### config.mk
export PLATFORM = ihp-sg13g2
export DESIGN_NAME = axis_video_pattern_gen
export DESIGN_NICKNAME = d
export VERILOG_FILES = /design/src/rtl/axis_video_pattern_gen.sv
export SDC_FILE = /design/constraint.sdc
export NUM_CORES = 1
export LEC_CHECK = 0
export ABC_CLOCK_PERIOD_IN_PS = 4500
export BUFFER_PORTS_ARGS = -buffer_cell sg13g2_buf_2
export CAP_MARGIN = 20
export CORE_MARGIN = 17
export CORE_UTILIZATION = 30
export DETAILED_ROUTE_END_ITERATION = 16
export GPL_ROUTABILITY_DRIVEN = 0
export GPL_TIMING_DRIVEN = 1
export PLACE_DENSITY = 0.49
export SYNTH_ARGS = -nofsm -noshare
export SYNTH_HDL_FRONTEND = slang
export SYNTH_SLANG_ARGS = --single-unit
### constraint.sdc
create_clock -name clk -period 4.5 [get_ports clk]
set_input_delay 0.225 -clock clk [delete_from_list [all_inputs] [get_ports clk]]
set_output_delay 0.225 -clock clk [all_outputs]
set_load 0.02 [all_outputs]
### src/rtl/axis_video_pattern_gen.sv
// AXI4-Stream raster test-pattern source (ramp, grid, colour bars, coordinate code).
// Optional: define PATTERN_GEN_FRAME_STAMP_EN to stamp frame_cnt into pixel (0,0) of every frame.
module axis_video_pattern_gen #(
  parameter int WIDTH       = 1920,
  parameter int HEIGHT      = 1080,
  parameter int DATA_WIDTH  = 24,
  parameter int COORD_WIDTH = 16,
  parameter int HBLANK      = 0,
  parameter int VBLANK      = 0,
  parameter int GRID_STEP   = 64
) (
  input  logic                  clk,
  input  logic                  rst_n,
  input  logic                  enable,
  input  logic [1:0]            pattern_sel,
  output logic [DATA_WIDTH-1:0] m_axis_tdata,
  output logic                  m_axis_tvalid,
  output logic                  m_axis_tlast,
  output logic                  m_axis_tuser,
  input  logic                  m_axis_tready,
  output logic                  busy,
  output logic                  frame_done,
  output logic [15:0]           frame_cnt
);

  // Handshake: a beat moves when tvalid && tready at a rising edge; while tvalid is
  // high and tready is low, tdata/tlast/tuser are held and tvalid never drops.

  localparam int BAR_W = WIDTH / 8;
  localparam logic [COORD_WIDTH-1:0] X_LAST = COORD_WIDTH'(WIDTH - 1);
  localparam logic [COORD_WIDTH-1:0] Y_LAST = COORD_WIDTH'(HEIGHT - 1);
  localparam logic [COORD_WIDTH-1:0] G_LAST = COORD_WIDTH'(GRID_STEP - 1);
  localparam logic [COORD_WIDTH-1:0] B_LAST = COORD_WIDTH'(BAR_W - 1);
  localparam logic [15:0]            HB_LOAD = 16'(HBLANK - 1);
  localparam logic [15:0]            VB_LOAD = 16'(VBLANK - 1);

  typedef enum logic [1:0] {
    S_IDLE   = 2'd0,
    S_ACTIVE = 2'd1,
    S_HBLANK = 2'd2,
    S_VBLANK = 2'd3
  } state_t;

  state_t state_q, state_n;

  // Coordinates of the pixel currently presented (or next to present after a blank).
  logic [COORD_WIDTH-1:0] x_q, x_n, y_q, y_n;
  logic [COORD_WIDTH-1:0] gx_q, gx_n, gy_q, gy_n;
  logic [COORD_WIDTH-1:0] bpos_q, bpos_n;
  logic [2:0]             bar_q, bar_n;
  logic [1:0]             pat_q, pat_n;
  logic [15:0]            blank_q, blank_n;

  logic [DATA_WIDTH-1:0]  tdata_q, tdata_n;
  logic                   tvalid_q, tvalid_n, tlast_q, tlast_n, tuser_q, tuser_n;
  logic                   done_q, done_n, busy_q, busy_n;
  logic [15:0]            cnt_q, cnt_n;
  logic                   load, start, stop;

  function automatic logic [DATA_WIDTH-1:0] pixel(
    input logic [1:0]             pat,
    input logic [COORD_WIDTH-1:0] px,
    input logic [COORD_WIDTH-1:0] py,
    input logic [COORD_WIDTH-1:0] pgx,
    input logic [COORD_WIDTH-1:0] pgy,
    input logic [2:0]             pbar
  );
    logic [23:0] rgb;
    case (pat)
      2'd0: rgb = {8'(px), 8'(px), 8'(px)};
      2'd1: rgb = (pgx == '0 || pgy == '0) ? 24'hFFFFFF : 24'h000000;
      2'd2: begin
        case (pbar)
          3'd0:    rgb = 24'hFFFFFF;
          3'd1:    rgb = 24'hFFFF00;
          3'd2:    rgb = 24'h00FFFF;
          3'd3:    rgb = 24'h00FF00;
          3'd4:    rgb = 24'hFF00FF;
          3'd5:    rgb = 24'hFF0000;
          3'd6:    rgb = 24'h0000FF;
          default: rgb = 24'h000000;
        endcase
      end
      default: rgb = {12'(py), 12'(px)};
    endcase
    return DATA_WIDTH'(rgb);
  endfunction

  always_comb begin
    state_n  = state_q;
    x_n      = x_q;
    y_n      = y_q;
    gx_n     = gx_q;
    gy_n     = gy_q;
    bpos_n   = bpos_q;
    bar_n    = bar_q;
    pat_n    = pat_q;
    blank_n  = blank_q;
    tdata_n  = tdata_q;
    tvalid_n = tvalid_q;
    tlast_n  = tlast_q;
    tuser_n  = tuser_q;
    done_n   = 1'b0;
    cnt_n    = cnt_q;
    load     = 1'b0;
    start    = 1'b0;
    stop     = 1'b0;

    case (state_q)
      S_IDLE: begin
        if (enable) start = 1'b1;
      end
      S_ACTIVE: begin
        if (m_axis_tready) begin
          if (x_q != X_LAST) begin
            x_n  = x_q + 1'b1;
            gx_n = (gx_q == G_LAST) ? '0 : gx_q + 1'b1;
            if (bpos_q == B_LAST) begin
              bpos_n = '0;
              if (bar_q != 3'd7) bar_n = bar_q + 3'd1;
            end else begin
              bpos_n = bpos_q + 1'b1;
            end
            load = 1'b1;
          end else begin
            x_n    = '0;
            gx_n   = '0;
            bpos_n = '0;
            bar_n  = 3'd0;
            if (y_q != Y_LAST) begin
              y_n  = y_q + 1'b1;
              gy_n = (gy_q == G_LAST) ? '0 : gy_q + 1'b1;
              if (HBLANK > 0) begin
                state_n = S_HBLANK;
                blank_n = HB_LOAD;
                stop    = 1'b1;
              end else begin
                load = 1'b1;
              end
            end else begin
              y_n    = '0;
              gy_n   = '0;
              done_n = 1'b1;
              cnt_n  = cnt_q + 16'd1;
              if (VBLANK > 0) begin
                state_n = S_VBLANK;
                blank_n = VB_LOAD;
                stop    = 1'b1;
              end else if (enable) begin
                start = 1'b1;
              end else begin
                state_n = S_IDLE;
                stop    = 1'b1;
              end
            end
          end
        end
      end
      S_HBLANK: begin
        if (blank_q == 16'd0) begin
          state_n = S_ACTIVE;
          load    = 1'b1;
        end else begin
          blank_n = blank_q - 16'd1;
        end
      end
      default: begin
        if (blank_q != 16'd0) begin
          blank_n = blank_q - 16'd1;
        end else if (enable) begin
          start = 1'b1;
        end else begin
          state_n = S_IDLE;
        end
      end
    endcase

    if (start) begin
      state_n = S_ACTIVE;
      x_n     = '0;
      y_n     = '0;
      gx_n    = '0;
      gy_n    = '0;
      bpos_n  = '0;
      bar_n   = 3'd0;
      pat_n   = pattern_sel;
      load    = 1'b1;
    end

    if (stop) begin
      tvalid_n = 1'b0;
      tlast_n  = 1'b0;
      tuser_n  = 1'b0;
    end

    if (load) begin
      tvalid_n = 1'b1;
      tlast_n  = (x_n == X_LAST);
      tuser_n  = (x_n == '0) && (y_n == '0);
      tdata_n  = pixel(pat_n, x_n, y_n, gx_n, gy_n, bar_n);
`ifdef PATTERN_GEN_FRAME_STAMP_EN
      // cnt_n already counts a frame that completes on this same edge.
      if (x_n == '0 && y_n == '0) tdata_n = DATA_WIDTH'(cnt_n);
`endif
    end

    busy_n = (state_n != S_IDLE);
  end

  always_ff @(posedge clk or negedge rst_n) begin
    if (!rst_n) begin
      state_q  <= S_IDLE;
      x_q      <= '0;
      y_q      <= '0;
      gx_q     <= '0;
      gy_q     <= '0;
      bpos_q   <= '0;
      bar_q    <= 3'd0;
      pat_q    <= 2'd0;
      blank_q  <= 16'd0;
      tdata_q  <= '0;
      tvalid_q <= 1'b0;
      tlast_q  <= 1'b0;
      tuser_q  <= 1'b0;
      done_q   <= 1'b0;
      cnt_q    <= 16'd0;
      busy_q   <= 1'b0;
    end else begin
      state_q  <= state_n;
      x_q      <= x_n;
      y_q      <= y_n;
      gx_q     <= gx_n;
      gy_q     <= gy_n;
      bpos_q   <= bpos_n;
      bar_q    <= bar_n;
      pat_q    <= pat_n;
      blank_q  <= blank_n;
      tdata_q  <= tdata_n;
      tvalid_q <= tvalid_n;
      tlast_q  <= tlast_n;
      tuser_q  <= tuser_n;
      done_q   <= done_n;
      cnt_q    <= cnt_n;
      busy_q   <= busy_n;
    end
  end

  assign m_axis_tdata  = tdata_q;
  assign m_axis_tvalid = tvalid_q;
  assign m_axis_tlast  = tlast_q;
  assign m_axis_tuser  = tuser_q;
  assign busy          = busy_q;
  assign frame_done    = done_q;
  assign frame_cnt     = cnt_q;

endmodule

## Yosys cells after proc, flatten, opt, wreduce, memory -nomap -nowiden

Cells that the tools add are included.

| word-level totals | value |
|---|---|
| register bits | 148 |
| bits in latches | 0 |
| RAM bits | 0 |
| bits in read-only memories | 0 |
| input bits | 6 |
| output and inout bits | 45 |
| logic and storage cells | 136 |
| memories | 0 |

| operators by class | value |
|---|---|
| $add $sub $neg | 8 |
| multiply operators | 0 |
| div/mod/pow operators | 0 |
| order comparisons | 0 |
| equal/unequal tests | 18 |
| shift-type cells | 0 |
| muxes and demuxes | 71 |
| bitwise logic cells | 3 |
| reductions and logical operators | 20 |

Operator list:

| operator | count |
|---|---|
| $mux W16 | 27 |
| $pmux W24 S7 | 1 |
| $add A16 B1 Y16 const B | 6 |
| $logic_not A16 Y1 | 5 |
| $pmux W24 S3 | 1 |
| $eq A16 B6 Y1 const B | 2 |
| $ne A16 B11 Y1 const B | 2 |
| $pmux W16 S2 | 1 |
| $mux W24 | 1 |
| $mux W1 | 23 |
| $mux W3 | 6 |
| $eq A16 B11 Y1 const B | 1 |
| $eq A16 B8 Y1 const B | 1 |
| $mux W2 | 8 |
| $reduce_bool A16 Y1 | 1 |
| $sub A16 B1 Y16 const B | 1 |
| $reduce_bool A2 Y1 | 5 |
| $eq A3 B3 Y1 const B | 3 |
| $eq A3 B2 Y1 const B | 2 |
| $pmux W2 S3 | 1 |
| $eq A2 B1 Y1 const B | 2 |
| $eq A2 B2 Y1 const B | 2 |
| $logic_not A2 Y1 | 2 |
| $reduce_and A4 Y1 | 1 |
| other kinds (13) | 15 |

## Logic depth before layout (Yosys ltp)

Gate-level depths: netlist of run 1.

| depth | value |
|---|---|
| depth after elaboration | 11 |
| mapped depth | 14 |
| mapped depth without buffers | 9 |

## Least setup slack after synthesis of run 1

Ideal clock, no wire load.

| timing | value |
|---|---|
| path kind | register -> register |
| start point | register y_q[3] |
| end point | register tdata_q[16], in the netlist m_axis_tdata[16] |
| setup time | 128 ps |
| data arrival time | 1657 ps |
| required time | 4372 ps |
| path slack | 2715 ps |
| cell stages (with the launch flop) | 14 |
| buffers on the path | 5 |
| period minus slack after synthesis | 1785 ps |
| path through | dfrbpq_1 buf_8 or4_1 nor4_2 and2_1 buf_8 a21o_1 buf_8 nand4_1 a22oi_1 buf_4 buf_4 nor4_1 a22oi_1 |

| between the ends | value |
|---|---|
| word-level cells in the longest chain between the ends | 10 |
| elaborated cells on any way between the ends | 41 |
| those cells by class | add/sub (1); eq/ne (9); mux (26); reduce/logical (5) |

RTL lines:

| element | RTL line | RTL |
|---|---|---|
| start, declared | 47 | `logic [COORD_WIDTH-1:0] x_q, x_n, y_q, y_n;` |
| start signal, assigned | 231 | `y_q <= y_n;` |
| $ne A16 B11 Y1 | 130 | `if (y_q != Y_LAST) begin` |
| $mux W1 or $mux W16 (tied branches) | 130 |  |
| $mux W1 or $mux W16 (tied branches) | 115 | `if (x_q != X_LAST) begin` |
| $mux W1 or $mux W16 (tied branches) | 114 | `if (m_axis_tready) begin` |
| $pmux W1 S3 or $mux W16 (tied branches) | 109 | `case (state_q)` |
| $mux W16 | 178 | `if (start) begin` |
| $logic_not A16 Y1 | 71 | `2'd1: rgb = (pgx == '0 \|\| pgy == '0) ? 24'hFFFFFF : 24'h000000;` |
| $logic_or A1 B1 Y1 | 71 |  |
| $mux W24 | 71 |  |
| $pmux W24 S3 | 69 | `case (pat)` |
| end signal, assigned | 238 | `tdata_q <= tdata_n;` |
| end, declared | 54 | `logic [DATA_WIDTH-1:0] tdata_q, tdata_n;` |

Parallel ways exist; a longest one is shown, timed or not.
A chain may end at the register's enable or synchronous reset.

## Worst setup path in the final report of run 1

| timing | value |
|---|---|
| start point | register x_q[4] |
| end point | register tdata_q[19], in the netlist m_axis_tdata[19] |

| between the ends | value |
|---|---|
| word-level cells in the longest chain between the ends | 9 |
| elaborated cells on any way between the ends | 45 |
| those cells by class | eq/ne (9); mux (31); reduce/logical (5) |

RTL lines:

| element | RTL line | RTL |
|---|---|---|
| start, declared | 47 |  |
| start signal, assigned | 230 | `x_q <= x_n;` |
| $ne A16 B11 Y1 (*) | 115 |  |
| $mux W1 or $mux W16 (tied branches) | 115 |  |
| $mux W1 or $mux W16 (tied branches) | 114 |  |
| $pmux W1 S3 or $mux W16 (tied branches) | 109 |  |
| $mux W16 | 178 |  |
| $logic_not A16 Y1 | 71 |  |
| $logic_or A1 B1 Y1 | 71 |  |
| $mux W24 | 71 |  |
| $pmux W24 S3 | 69 |  |

Every way passes the cells marked *; elsewhere a longest branch is shown, timed or not.

==> results.toml, run 1 <==
[sta]
setup_viol = 0
max-slew-margin-rel_pct = 77.5
final_slew_violations = 0
post_route_clock_skew_ps = 12.4
finalHoldViolations = 0
period_share_pct = 65.8
tightestPinTransition_ps = 565
number_of_max_fanout_violations_in_the_final_report = 1
max_clock_freq_mhz = 338
fin_setup_tns_ps = 0
grt_setup_unrepaired = "false"
period_minus_slack_ps = 2960
setup_ws_ps = 1540

[die]
initial_utilization_pct = 30.5
io_pins = 51
core_area_um2 = 52000
fp-row-count = 60
tap-cell-count = 0
die_area_um2 = 69800
die-height_um = 264
die-width_um = 264

[pwr]
internal_power_uw = 3210
power.combinational.fraction_pct = 11.1
power.net_switching_uw = 863
powerDensity_nw_per_um2 = 235
switching_share_pct = 21.2
maximum_resistive_drop_on_vdd_mv = 2.64
power.share.sequential_pct = 50.9
clock_power_share_pct = 38.0
p_leak_uw = 2.25

[global_route]
global_route.usage.total_pct = 6.36
number_of_global_route_vias_before_repair = 7629
maximum_number_of_pins_on_one_net_before_global_route_repair = 17
first_pass_grt_wire_length_mm = 51.9
grt_antenna_before_repair = 0
globalRouteOverflowTotal = 0

[logic_synthesis]
post_synth.cell_area_avg_um2 = 16.0
yosys.cell_types.count = 36
synth-seq-area-share_pct = 45.6
post_synth_inst_count = 995
synth_area_um2 = 15900
synth_warn = 1
number_of_flip_flops_and_latches_in_the_synthesized_netlist = 148
synthesis.nets = 1001

[critical_path]
worstSetupPathType = "flip-flop to flip-flop"
critical_path.endpoint_type = "flip-flop"
most_frequent_cell_on_the_critical_path = "sg13g2_nand4_1"
cpMaxStageDelayCell = "sg13g2_nand4_1"
critical_path_buf_inv_count = 3
peak_per_stage_delay_on_the_critical_path_ps = 440
crit_required_ps = 4740
crit_family = "simple AND/OR/NAND/NOR gates"
critical_path.startpoint_type = "flip-flop"
r2r_cells = 11
arrival_time_at_the_worst_endpoint_ps = 3200
regToRegSetupSlack_ps = 1540
timing.rr.start = "x_q[4]"
path_max_fanout = 7
crit-reg2reg-capture = "m_axis_tdata[19]"
cell_chain_of_the_critical_path = "nand4_1 > nor3_1 > nand4_1 > nand2_1 > buf_1 > a21oi_1 > nor4_2 > nand4_1 > buf_2 > buf_1 > a22oi_1"

[hold_path]
hold-path-cell-count = 2
min_delay_startpoint = "pattern_sel[0]"
hold_class = "input pin to flip-flop"
holdPathEnd = "pat_q[0]"

[placement]
io_buffers = 50
detailed_placement_hpwl_mm = 25.4
place_area_um2 = 15800
preCtsSetupSlack_ps = 1600
count_of_placed_standard_cells_including_taps = 1017

[layout]
layout_common_cells = "sg13g2_dfrbpq_1, sg13g2_nor2_1, sg13g2_inv_1"
layout-area-overhead-vs-synth_pct = 9.32
layout_commonest_cell = "sg13g2_dfrbpq_1"
num_antenna_cells = 0
drive_gt1_share_pct = 12.0
fill_cells = 3392
net_count_reported_at_finish = 1074
final_cell_area_um2 = 17400
final-instance-count-excl-fill = 1078

[clocking]
cts.repair_timing.setup_buffer_count = 0
clock_sinks = 148
cts_hold_buf = 0
cts_tree = "built"
clk_path_buf_depth = 3
worstSkewPairLatency_ps = 380
worst_setup_hold_path_clk_slew_ps = 30
numCtsBuffers = 49
cts_repair_resize_count = 0
clock_tree.htree_level_count = 5
clockRootBuffer = "sg13g2_buf_8"

[route]
num_vias = 7168
antenna_violating_nets_post_route = 0
routed_via_density = 6.65
post-route-drc-count = 0
drt_pass1_iterations = 4
detail_route.wl_per_cell_um = 30.6
wirelength_mm = 33.0
drt_first_iter_violations = 321

[run_status]
violated_checks = "fanout limit"
status = "complete, but fails checks"

[run]
drv_cap = 0
==> cell families (layout without fill, tap and decap cells) <==
logic type / count (synthesis) / in the layout / synth area share (%)
buffers and inverters: 154 / 237 / 8.40
AND/OR/NAND/NOR: 442 / 442 / 27.0
multiplexers: 5 / 5 / 0.571
XOR/XNOR: 96 / 96 / 8.77
flip-flops: 148 / 148 / 45.6
AO/OA/AOI/OAI: 150 / 150 / 9.60
==> power by group through the flow <==
stage	Clock (uW)	Sequential [uW]	Combinational, uW
2_1_floorplan	0	2080	318
3_3_place_gp	0	2090	458
3_5_place_dp	0	2090	454
4_1_cts	1570	2080	460
5_1_grt	1630	2090	506
6_report	1550	2070	454
==> stage by stage <==
step,hold WS [ps],util (%),power [uW]
final,83.6,33.4,4080
after global routing,64.6,33.4,4230
after CTS,72.2,33.4,4100
after detailed placement,274,30.4,2540
after global placement,267,30.4,2550
after floorplan,254,-,2400
==> cells in the mapped netlist <==
| cell type | instances | share of area [%] |
|---|---|---|
| sg13g2_o21ai_1 | 62 | 3.5 |
| sg13g2_nand3b_1 | 2 | 0.16 |
| sg13g2_a22oi_1 | 34 | 2.3 |
| sg13g2_inv_1 | 68 | 2.3 |
| sg13g2_a21o_1 | 17 | 1.4 |
| sg13g2_nand3_1 | 36 | 2.1 |
| sg13g2_buf_4 | 13 | 1.2 |
| sg13g2_and3_1 | 9 | 0.72 |
| sg13g2_nand2b_2 | 1 | 0.091 |
| sg13g2_nand2_1 | 60 | 2.7 |
| sg13g2_and4_1 | 10 | 0.91 |
| sg13g2_a21oi_2 | 2 | 0.18 |
| sg13g2_buf_1 | 41 | 1.9 |
| sg13g2_nor4_2 | 16 | 2.2 |
| sg13g2_and2_1 | 15 | 0.86 |
| sg13g2_buf_2 | 22 | 1.3 |
| sg13g2_nor2_1 | 103 | 4.7 |
| sg13g2_or4_1 | 14 | 1.3 |
| sg13g2_buf_16 | 2 | 0.57 |
| sg13g2_nand2b_1 | 14 | 0.80 |
| sg13g2_or3_1 | 7 | 0.56 |
| sg13g2_nor4_1 | 42 | 2.9 |
| sg13g2_or2_1 | 17 | 0.97 |
| sg13g2_nor2b_1 | 11 | 0.63 |
| sg13g2_nor2_2 | 2 | 0.14 |
| sg13g2_a21oi_1 | 29 | 1.7 |
| sg13g2_xor2_1 | 42 | 3.8 |
| sg13g2_nor3_1 | 38 | 2.2 |
| sg13g2_nand4_1 | 37 | 2.5 |
| sg13g2_dfrbpq_1 | 148 | 46 |
| sg13g2_a221oi_1 | 6 | 0.55 |
| sg13g2_nand2_2 | 5 | 0.34 |
| sg13g2_mux2_1 | 5 | 0.57 |
| sg13g2_xnor2_1 | 54 | 4.9 |
| sg13g2_buf_8 | 8 | 1.2 |
| sg13g2_nor3_2 | 3 | 0.31 |
==> registers in the layout, summed over array words and instances (netlist names), 2 cells and up <==
signal        cells
bar_q             3
blank_q          16
bpos_q           16
frame_cnt        16
gx_q             16
gy_q             16
m_axis_tdata     24
pat_q             2
state_q           2
x_q              16
y_q              16
==> cell type report <==
| type | instances | area (um2) | area share [%] |
|---|---|---|---|
| inverter | 68 | 370 | 2.13 |
| multi-input combinational | 693 | 7310 | 42.1 |
| clock inverter | 12 | 65.3 | 0.376 |
| clock buffer | 49 | 1500 | 8.66 |
| timing repair buffer | 108 | 876 | 5.04 |
| sequential | 148 | 7250 | 41.7 |
==> how the worst max path moves through the flow <==
stage	from	to	cells after the start
floorplan	y_q[3]	m_axis_tdata[16]	13
CTS	x_q[4]	m_axis_tdata[18]	11
global placement	x_q[4]	m_axis_tdata[15]	11
global route	x_q[4]	m_axis_tdata[18]	11
detailed placement	x_q[4]	m_axis_tdata[20]	11
finish	x_q[4]	m_axis_tdata[19]	11
==> layer usage <==
| metal | track usage, % | wire length (um) | vias to the layer above |
|---|---|---|---|
| Metal1 | - | - | 3705 |
| Metal2 | 14.6 | 16700 | 3367 |
| Metal3 | 11.0 | 15600 | 96 |
| Metal4 | 0.136 | 654 | 0 |
| Metal5 | 0 | 0 | - |
Note: power is estimated with default switching activity, not from simulation.
==> inputs of run 2 (changes only) <==
--- a/config.mk
+++ b/config.mk
@@ -5,7 +5,7 @@
 export SDC_FILE = /design/constraint.sdc
 export NUM_CORES = 1
 export LEC_CHECK = 0
-export ABC_CLOCK_PERIOD_IN_PS = 4500
+export ABC_CLOCK_PERIOD_IN_PS = 3100
 export BUFFER_PORTS_ARGS = -buffer_cell sg13g2_buf_2
 export CAP_MARGIN = 20
 export CORE_MARGIN = 17
==> constraint.sdc (replaced) <==
create_clock -name clk -period 3.1 [get_ports clk]
set_input_delay 0.155 -clock clk [delete_from_list [all_inputs] [get_ports clk]]
set_output_delay 0.155 -clock clk [all_outputs]
set_load 0.02 [all_outputs]
==> run 2 against run 1 <==
The flow still finishes with violations (fanout limit). Die area is the same. Maximum frequency grew 12%. Global-route usage grew 0.077 points. Non-clock buffer count grew 11. Worst hold slack lost 54 ps. Sequential share of layout area shrank 0.21 points. Flip-flop and latch count is the same. Final cell count grew 1.0%. Critical path depth is the same. Sequential power grew 45%. Largest cell class unchanged.
==> results.toml, run 2 (synthesis gave the netlist of run 1 again) <==
[sta]
fin_setup_tns_ps = 0
final_slew_violations = 0
finalHoldViolations = 0
setup_viol = 0
hold-worst-slack_ps = 29.3
period_share_pct = 85.2
max-slew-margin-rel_pct = 76.9
max_clock_freq_mhz = 379
number_of_max_fanout_violations_in_the_final_report = 1
period_minus_slack_ps = 2640
tightestPinTransition_ps = 579
post_route_clock_skew_ps = 7.65
grt_setup_unrepaired = "false"

[run_status]
status = "complete, but fails checks"
violated_checks = "fanout limit"

[clocking]
worst_setup_hold_path_clk_slew_ps = 30
numCtsBuffers = 49
clock_tree.htree_level_count = 5
clk_path_buf_depth = 3
clockRootBuffer = "sg13g2_buf_8"
cts.repair_timing.setup_buffer_count = 0
cts_hold_buf = 0
cts_tree = "built"
clock_sinks = 148
cts_repair_resize_count = 0
worstSkewPairLatency_ps = 370

[route]
metal2_routed_wirelength_after_detailed_routing_mm = 17.0
detail_route.wl_per_cell_um = 30.8
routed_via_density = 6.67
antenna_violating_nets_post_route = 0
routed-wl-metal3_mm = 15.8
drt_pass1_iterations = 5
num_vias = 7264
wirelength_mm = 33.5
wl_metal4_um = 629
post-route-drc-count = 0
drt_first_iter_violations = 382
top_layer_used = "Metal4"

[critical_path]
worstSetupPathType = "flip-flop to flip-flop"
critical_path.endpoint_type = "flip-flop"
path_max_fanout = 8
critical_path.startpoint_type = "flip-flop"
arrival_time_at_the_worst_endpoint_ps = 2880
crit_required_ps = 3340
r2r_cells = 11

[global_route]
globalRouteOverflowTotal = 0
global_route.usage.total_pct = 6.44
number_of_global_route_vias_before_repair = 7541
maximum_number_of_pins_on_one_net_before_global_route_repair = 17
grt_antenna_before_repair = 0
first_pass_grt_wire_length_mm = 52.2

[layout]
net_count_reported_at_finish = 1085
layout_common_cells = "sg13g2_dfrbpq_1, sg13g2_nor2_1, sg13g2_inv_1"
layout_commonest_cell = "sg13g2_dfrbpq_1"
num_antenna_cells = 0
largest_register_ffs = 24
finish.utilization_pct = 33.6
drive_gt1_share_pct = 11.9
final_cell_area_um2 = 17500
layout-area-overhead-vs-synth_pct = 9.86

[die]
io_pins = 51
initial_utilization_pct = 30.5
tap-cell-count = 0
die_area_um2 = 69800
core_area_um2 = 52000
die-height_um = 264
fp-row-count = 60
die-width_um = 264

[placement]
io_buffers = 50
place_area_um2 = 15900
detailed_placement_hpwl_mm = 25.7

[pwr]
p_leak_uw = 2.24
maximum_resistive_drop_on_vdd_mv = 3.48
p_total_uw = 5930
powerDensity_nw_per_um2 = 339

[run]
drv_cap = 0

[hold_path]
hold_class = "input pin to flip-flop"
hold-path-cell-count = 2
-- run 2: changes by cell type in the layout (fill, tap and decap cells not counted) --
cell	previous run	this run
sg13g2_buf_1	57	67
sg13g2_buf_4	0	1
-- run 2: area by class of cell --
type,count,area [um2]
flip-flops and latches,148,7250
clock inverters,12,65.3
inverters,68,370
fillers,3413,34600
clock buffers,49,1500
repair buffers,119,963
multi-input cells,693,7310
-- run 2: per-stage QoR --
step,setup WS [ps],cells
final,459,1089
after global routing,255,1089
after CTS,495,1089
after detailed placement,490,1028
after global placement,541,1028
after floorplan,1320,995
-- run 2: metal layers --
| layer | global-route usage (%) | vias to the layer above |
|---|---|---|
| Metal5 | 0 | - |
| Metal1 | - | 3725 |
| Metal4 | 0 | 0 |
| Metal2 | 15.2 | 3425 |
| Metal3 | 10.9 | 114 |
-- run 2: worst max-delay path, cell delays in order (launching register included) --
cell	delay, ps
sg13g2_dfrbpq_1	240
sg13g2_nand3b_1	260
sg13g2_nand2b_1	250
sg13g2_nor3_2	350
sg13g2_a21o_1	220
sg13g2_buf_1	190
sg13g2_nand2_2	210
sg13g2_and2_1	210
sg13g2_buf_1	160
sg13g2_buf_1	150
sg13g2_nor4_1	180
sg13g2_a22oi_1	90
-- run 2: worst paths after layout --
path                                startpoint          endpoint  slack, ps
worst max-delay path                state_q[0]  m_axis_tdata[21]        460
worst min-delay path            pattern_sel[0]          pat_q[0]         30
worst max register to register      state_q[0]  m_axis_tdata[21]        460
worst min register to register      blank_q[5]        blank_q[5]        270
max in group asynchronous                rst_n      frame_cnt[1]       2180
min in group asynchronous                rst_n            x_q[0]         40
-- run 2: where the power goes --
part           total, uW  internal (uW)  switching [uW]
Combinational        665            252             412
Sequential          3010           2870             136
Clock               2250           1540             711
Total               5930           4660            1260
==> inputs of run 3 (changes only) <==
--- a/config.mk
+++ b/config.mk
@@ -14,6 +14,7 @@
 export GPL_ROUTABILITY_DRIVEN = 0
 export GPL_TIMING_DRIVEN = 1
 export PLACE_DENSITY = 0.49
+export REMOVE_ABC_BUFFERS = 1
 export SYNTH_ARGS = -nofsm -noshare
 export SYNTH_HDL_FRONTEND = slang
 export SYNTH_SLANG_ARGS = --single-unit
==> run 3 against run 2 <==
The flow still finishes with violations (fanout limit). First-iteration DRC count is 12% higher. Die area stayed put. Global-route usage is 0.058 points higher. Count of clock-buffer cells in the layout stayed put. Combinational power is 0.6% lower. Via count is 0.58% higher. Worst hold slack better by 53 ps. Wire length is 1.5% higher. Critical path depth is 1 higher.
==> results.toml, run 3 (synthesis gave the netlist of run 1 again) <==
[route]
num_vias = 7306
routed_via_density = 6.68
post-route-drc-count = 0
metal2_routed_wirelength_after_detailed_routing_mm = 17.6
wirelength_mm = 34.0
routed-wl-metal3_mm = 15.6
antenna_violating_nets_post_route = 0
wl_metal4_um = 786
detail_route.wl_per_cell_um = 31.1
drt_first_iter_violations = 428
drt_pass1_iterations = 4

[layout]
final-instance-count-excl-fill = 1094
num_antenna_cells = 0
net_count_reported_at_finish = 1090
layout_common_cells = "sg13g2_dfrbpq_1, sg13g2_nor2_1, sg13g2_inv_1"
drive_gt1_share_pct = 11.8
layout-area-overhead-vs-synth_pct = 10.2
fill_cells = 3399
finish.utilization_pct = 33.6
largest_register_ffs = 24
layout_commonest_cell = "sg13g2_dfrbpq_1"

[sta]
max-slew-margin-rel_pct = 74.0
period_share_pct = 84.7
max_clock_freq_mhz = 381
grt_setup_unrepaired = "false"
setup_viol = 0
finalHoldViolations = 0
number_of_max_fanout_violations_in_the_final_report = 1
period_minus_slack_ps = 2630
post_route_clock_skew_ps = 5.32
fin_setup_tns_ps = 0
tightestPinTransition_ps = 651
final_slew_violations = 0

[die]
core_area_um2 = 52000
initial_utilization_pct = 30.5
die-height_um = 264
die-width_um = 264
fp-row-count = 60
tap-cell-count = 0
die_area_um2 = 69800
io_pins = 51

[global_route]
grt_antenna_before_repair = 0
globalRouteOverflowTotal = 0
global_route.usage.total_pct = 6.49
maximum_number_of_pins_on_one_net_before_global_route_repair = 17
first_pass_grt_wire_length_mm = 52.5
number_of_global_route_vias_before_repair = 7625

[critical_path]
critical_path.endpoint_type = "flip-flop"
crit_required_ps = 3340
worstSetupPathType = "flip-flop to flip-flop"
critical_path.startpoint_type = "flip-flop"
arrival_time_at_the_worst_endpoint_ps = 2860
path_max_fanout = 8

[clocking]
clock_sinks = 148
worstSkewPairLatency_ps = 370
clock_tree.htree_level_count = 5
cts.repair_timing.setup_buffer_count = 0
cts_repair_resize_count = 0
cts_hold_buf = 2
clk_path_buf_depth = 3
worst_setup_hold_path_clk_slew_ps = 30
cts_tree = "built"
clockRootBuffer = "sg13g2_buf_8"
numCtsBuffers = 49

[run_status]
status = "complete, but fails checks"
violated_checks = "fanout limit"

[pwr]
p_leak_uw = 2.24
maximum_resistive_drop_on_vdd_mv = 3.95
powerDensity_nw_per_um2 = 338

[hold_path]
hold_class = "input pin to flip-flop"

[placement]
io_buffers = 50
count_of_placed_standard_cells_including_taps = 1031
detailed_placement_hpwl_mm = 26.4

[run]
drv_cap = 0
## run 3: cell types whose count changed in the layout (fill, tap and decap cells not counted)
cell                  delta
sg13g2_dlygate4sd3_1     +2
sg13g2_buf_4             -1
sg13g2_buf_1             +4
## run 3: worst paths after layout
| path | start | endpoint | slack [ps] | cells after the start |
|---|---|---|---|---|
| max reg2reg | x_q[4] | m_axis_tdata[7] | 470 | 12 |
| max in group asynchronous | rst_n | frame_cnt[8] | 2260 | 4 |
| min | m_axis_tready | gx_q[3] | 80 | 4 |
| max | x_q[4] | m_axis_tdata[7] | 470 | 12 |
| min in group asynchronous | rst_n | gx_q[15] | 240 | 2 |
| min reg2reg | frame_cnt[15] | frame_cnt[15] | 270 | 1 |
## run 3: worst max-delay path, stage by stage, from the launching register on
cell	delay [ps]
sg13g2_dfrbpq_1	250
sg13g2_nand4_1	290
sg13g2_nor3_1	310
sg13g2_nand4_1	320
sg13g2_buf_1	170
sg13g2_nand4_1	60
sg13g2_nand3_1	120
sg13g2_nor4_2	230
sg13g2_nand4_1	160
sg13g2_buf_1	190
sg13g2_buf_1	120
sg13g2_buf_1	160
sg13g2_a22oi_1	110
## run 3: layout make-up
class | instances | area [um2] | area share [%]
sequential | 148 | 7250 | 41.4
timing repair buffer | 124 | 1010 | 5.77
clock inverter | 12 | 65.3 | 0.373
inverter | 68 | 370 | 2.11
clock buffer | 49 | 1500 | 8.59
multi-input combinational | 693 | 7310 | 41.7
## run 3: where the power goes
part           total, uW  internal (uW)  switching, uW
combinational        661            254            406
clock               2240           1540            701
sequential          3010           2870            143
total               5920           4660           1250
## run 3: routing by layer
layer | GRT usage [%] | share of wire, % | up-vias
Metal4 | 0 | 2.3 | 2
Metal1 | - | - | 3740
Metal3 | 10.8 | 46 | 132
Metal5 | 0 | 0.059 | -
Metal2 | 15.6 | 52 | 3432
## run 3: stage by stage
| stage | instance area (um2) | worst slack, ps | hold WS, ps | total power, uW |
|---|---|---|---|---|
| final | 17500 | 473 | 82.2 | 5920 |
| after floorplan | 14900 | 207 | 242 | 3410 |
| after global placement | 15900 | 483 | 270 | 3700 |
| after global routing | 17500 | 233 | 110 | 6140 |
| after CTS | 17500 | 481 | 61.3 | 5960 |
| after detailed placement | 15900 | 483 | 272 | 3700 |
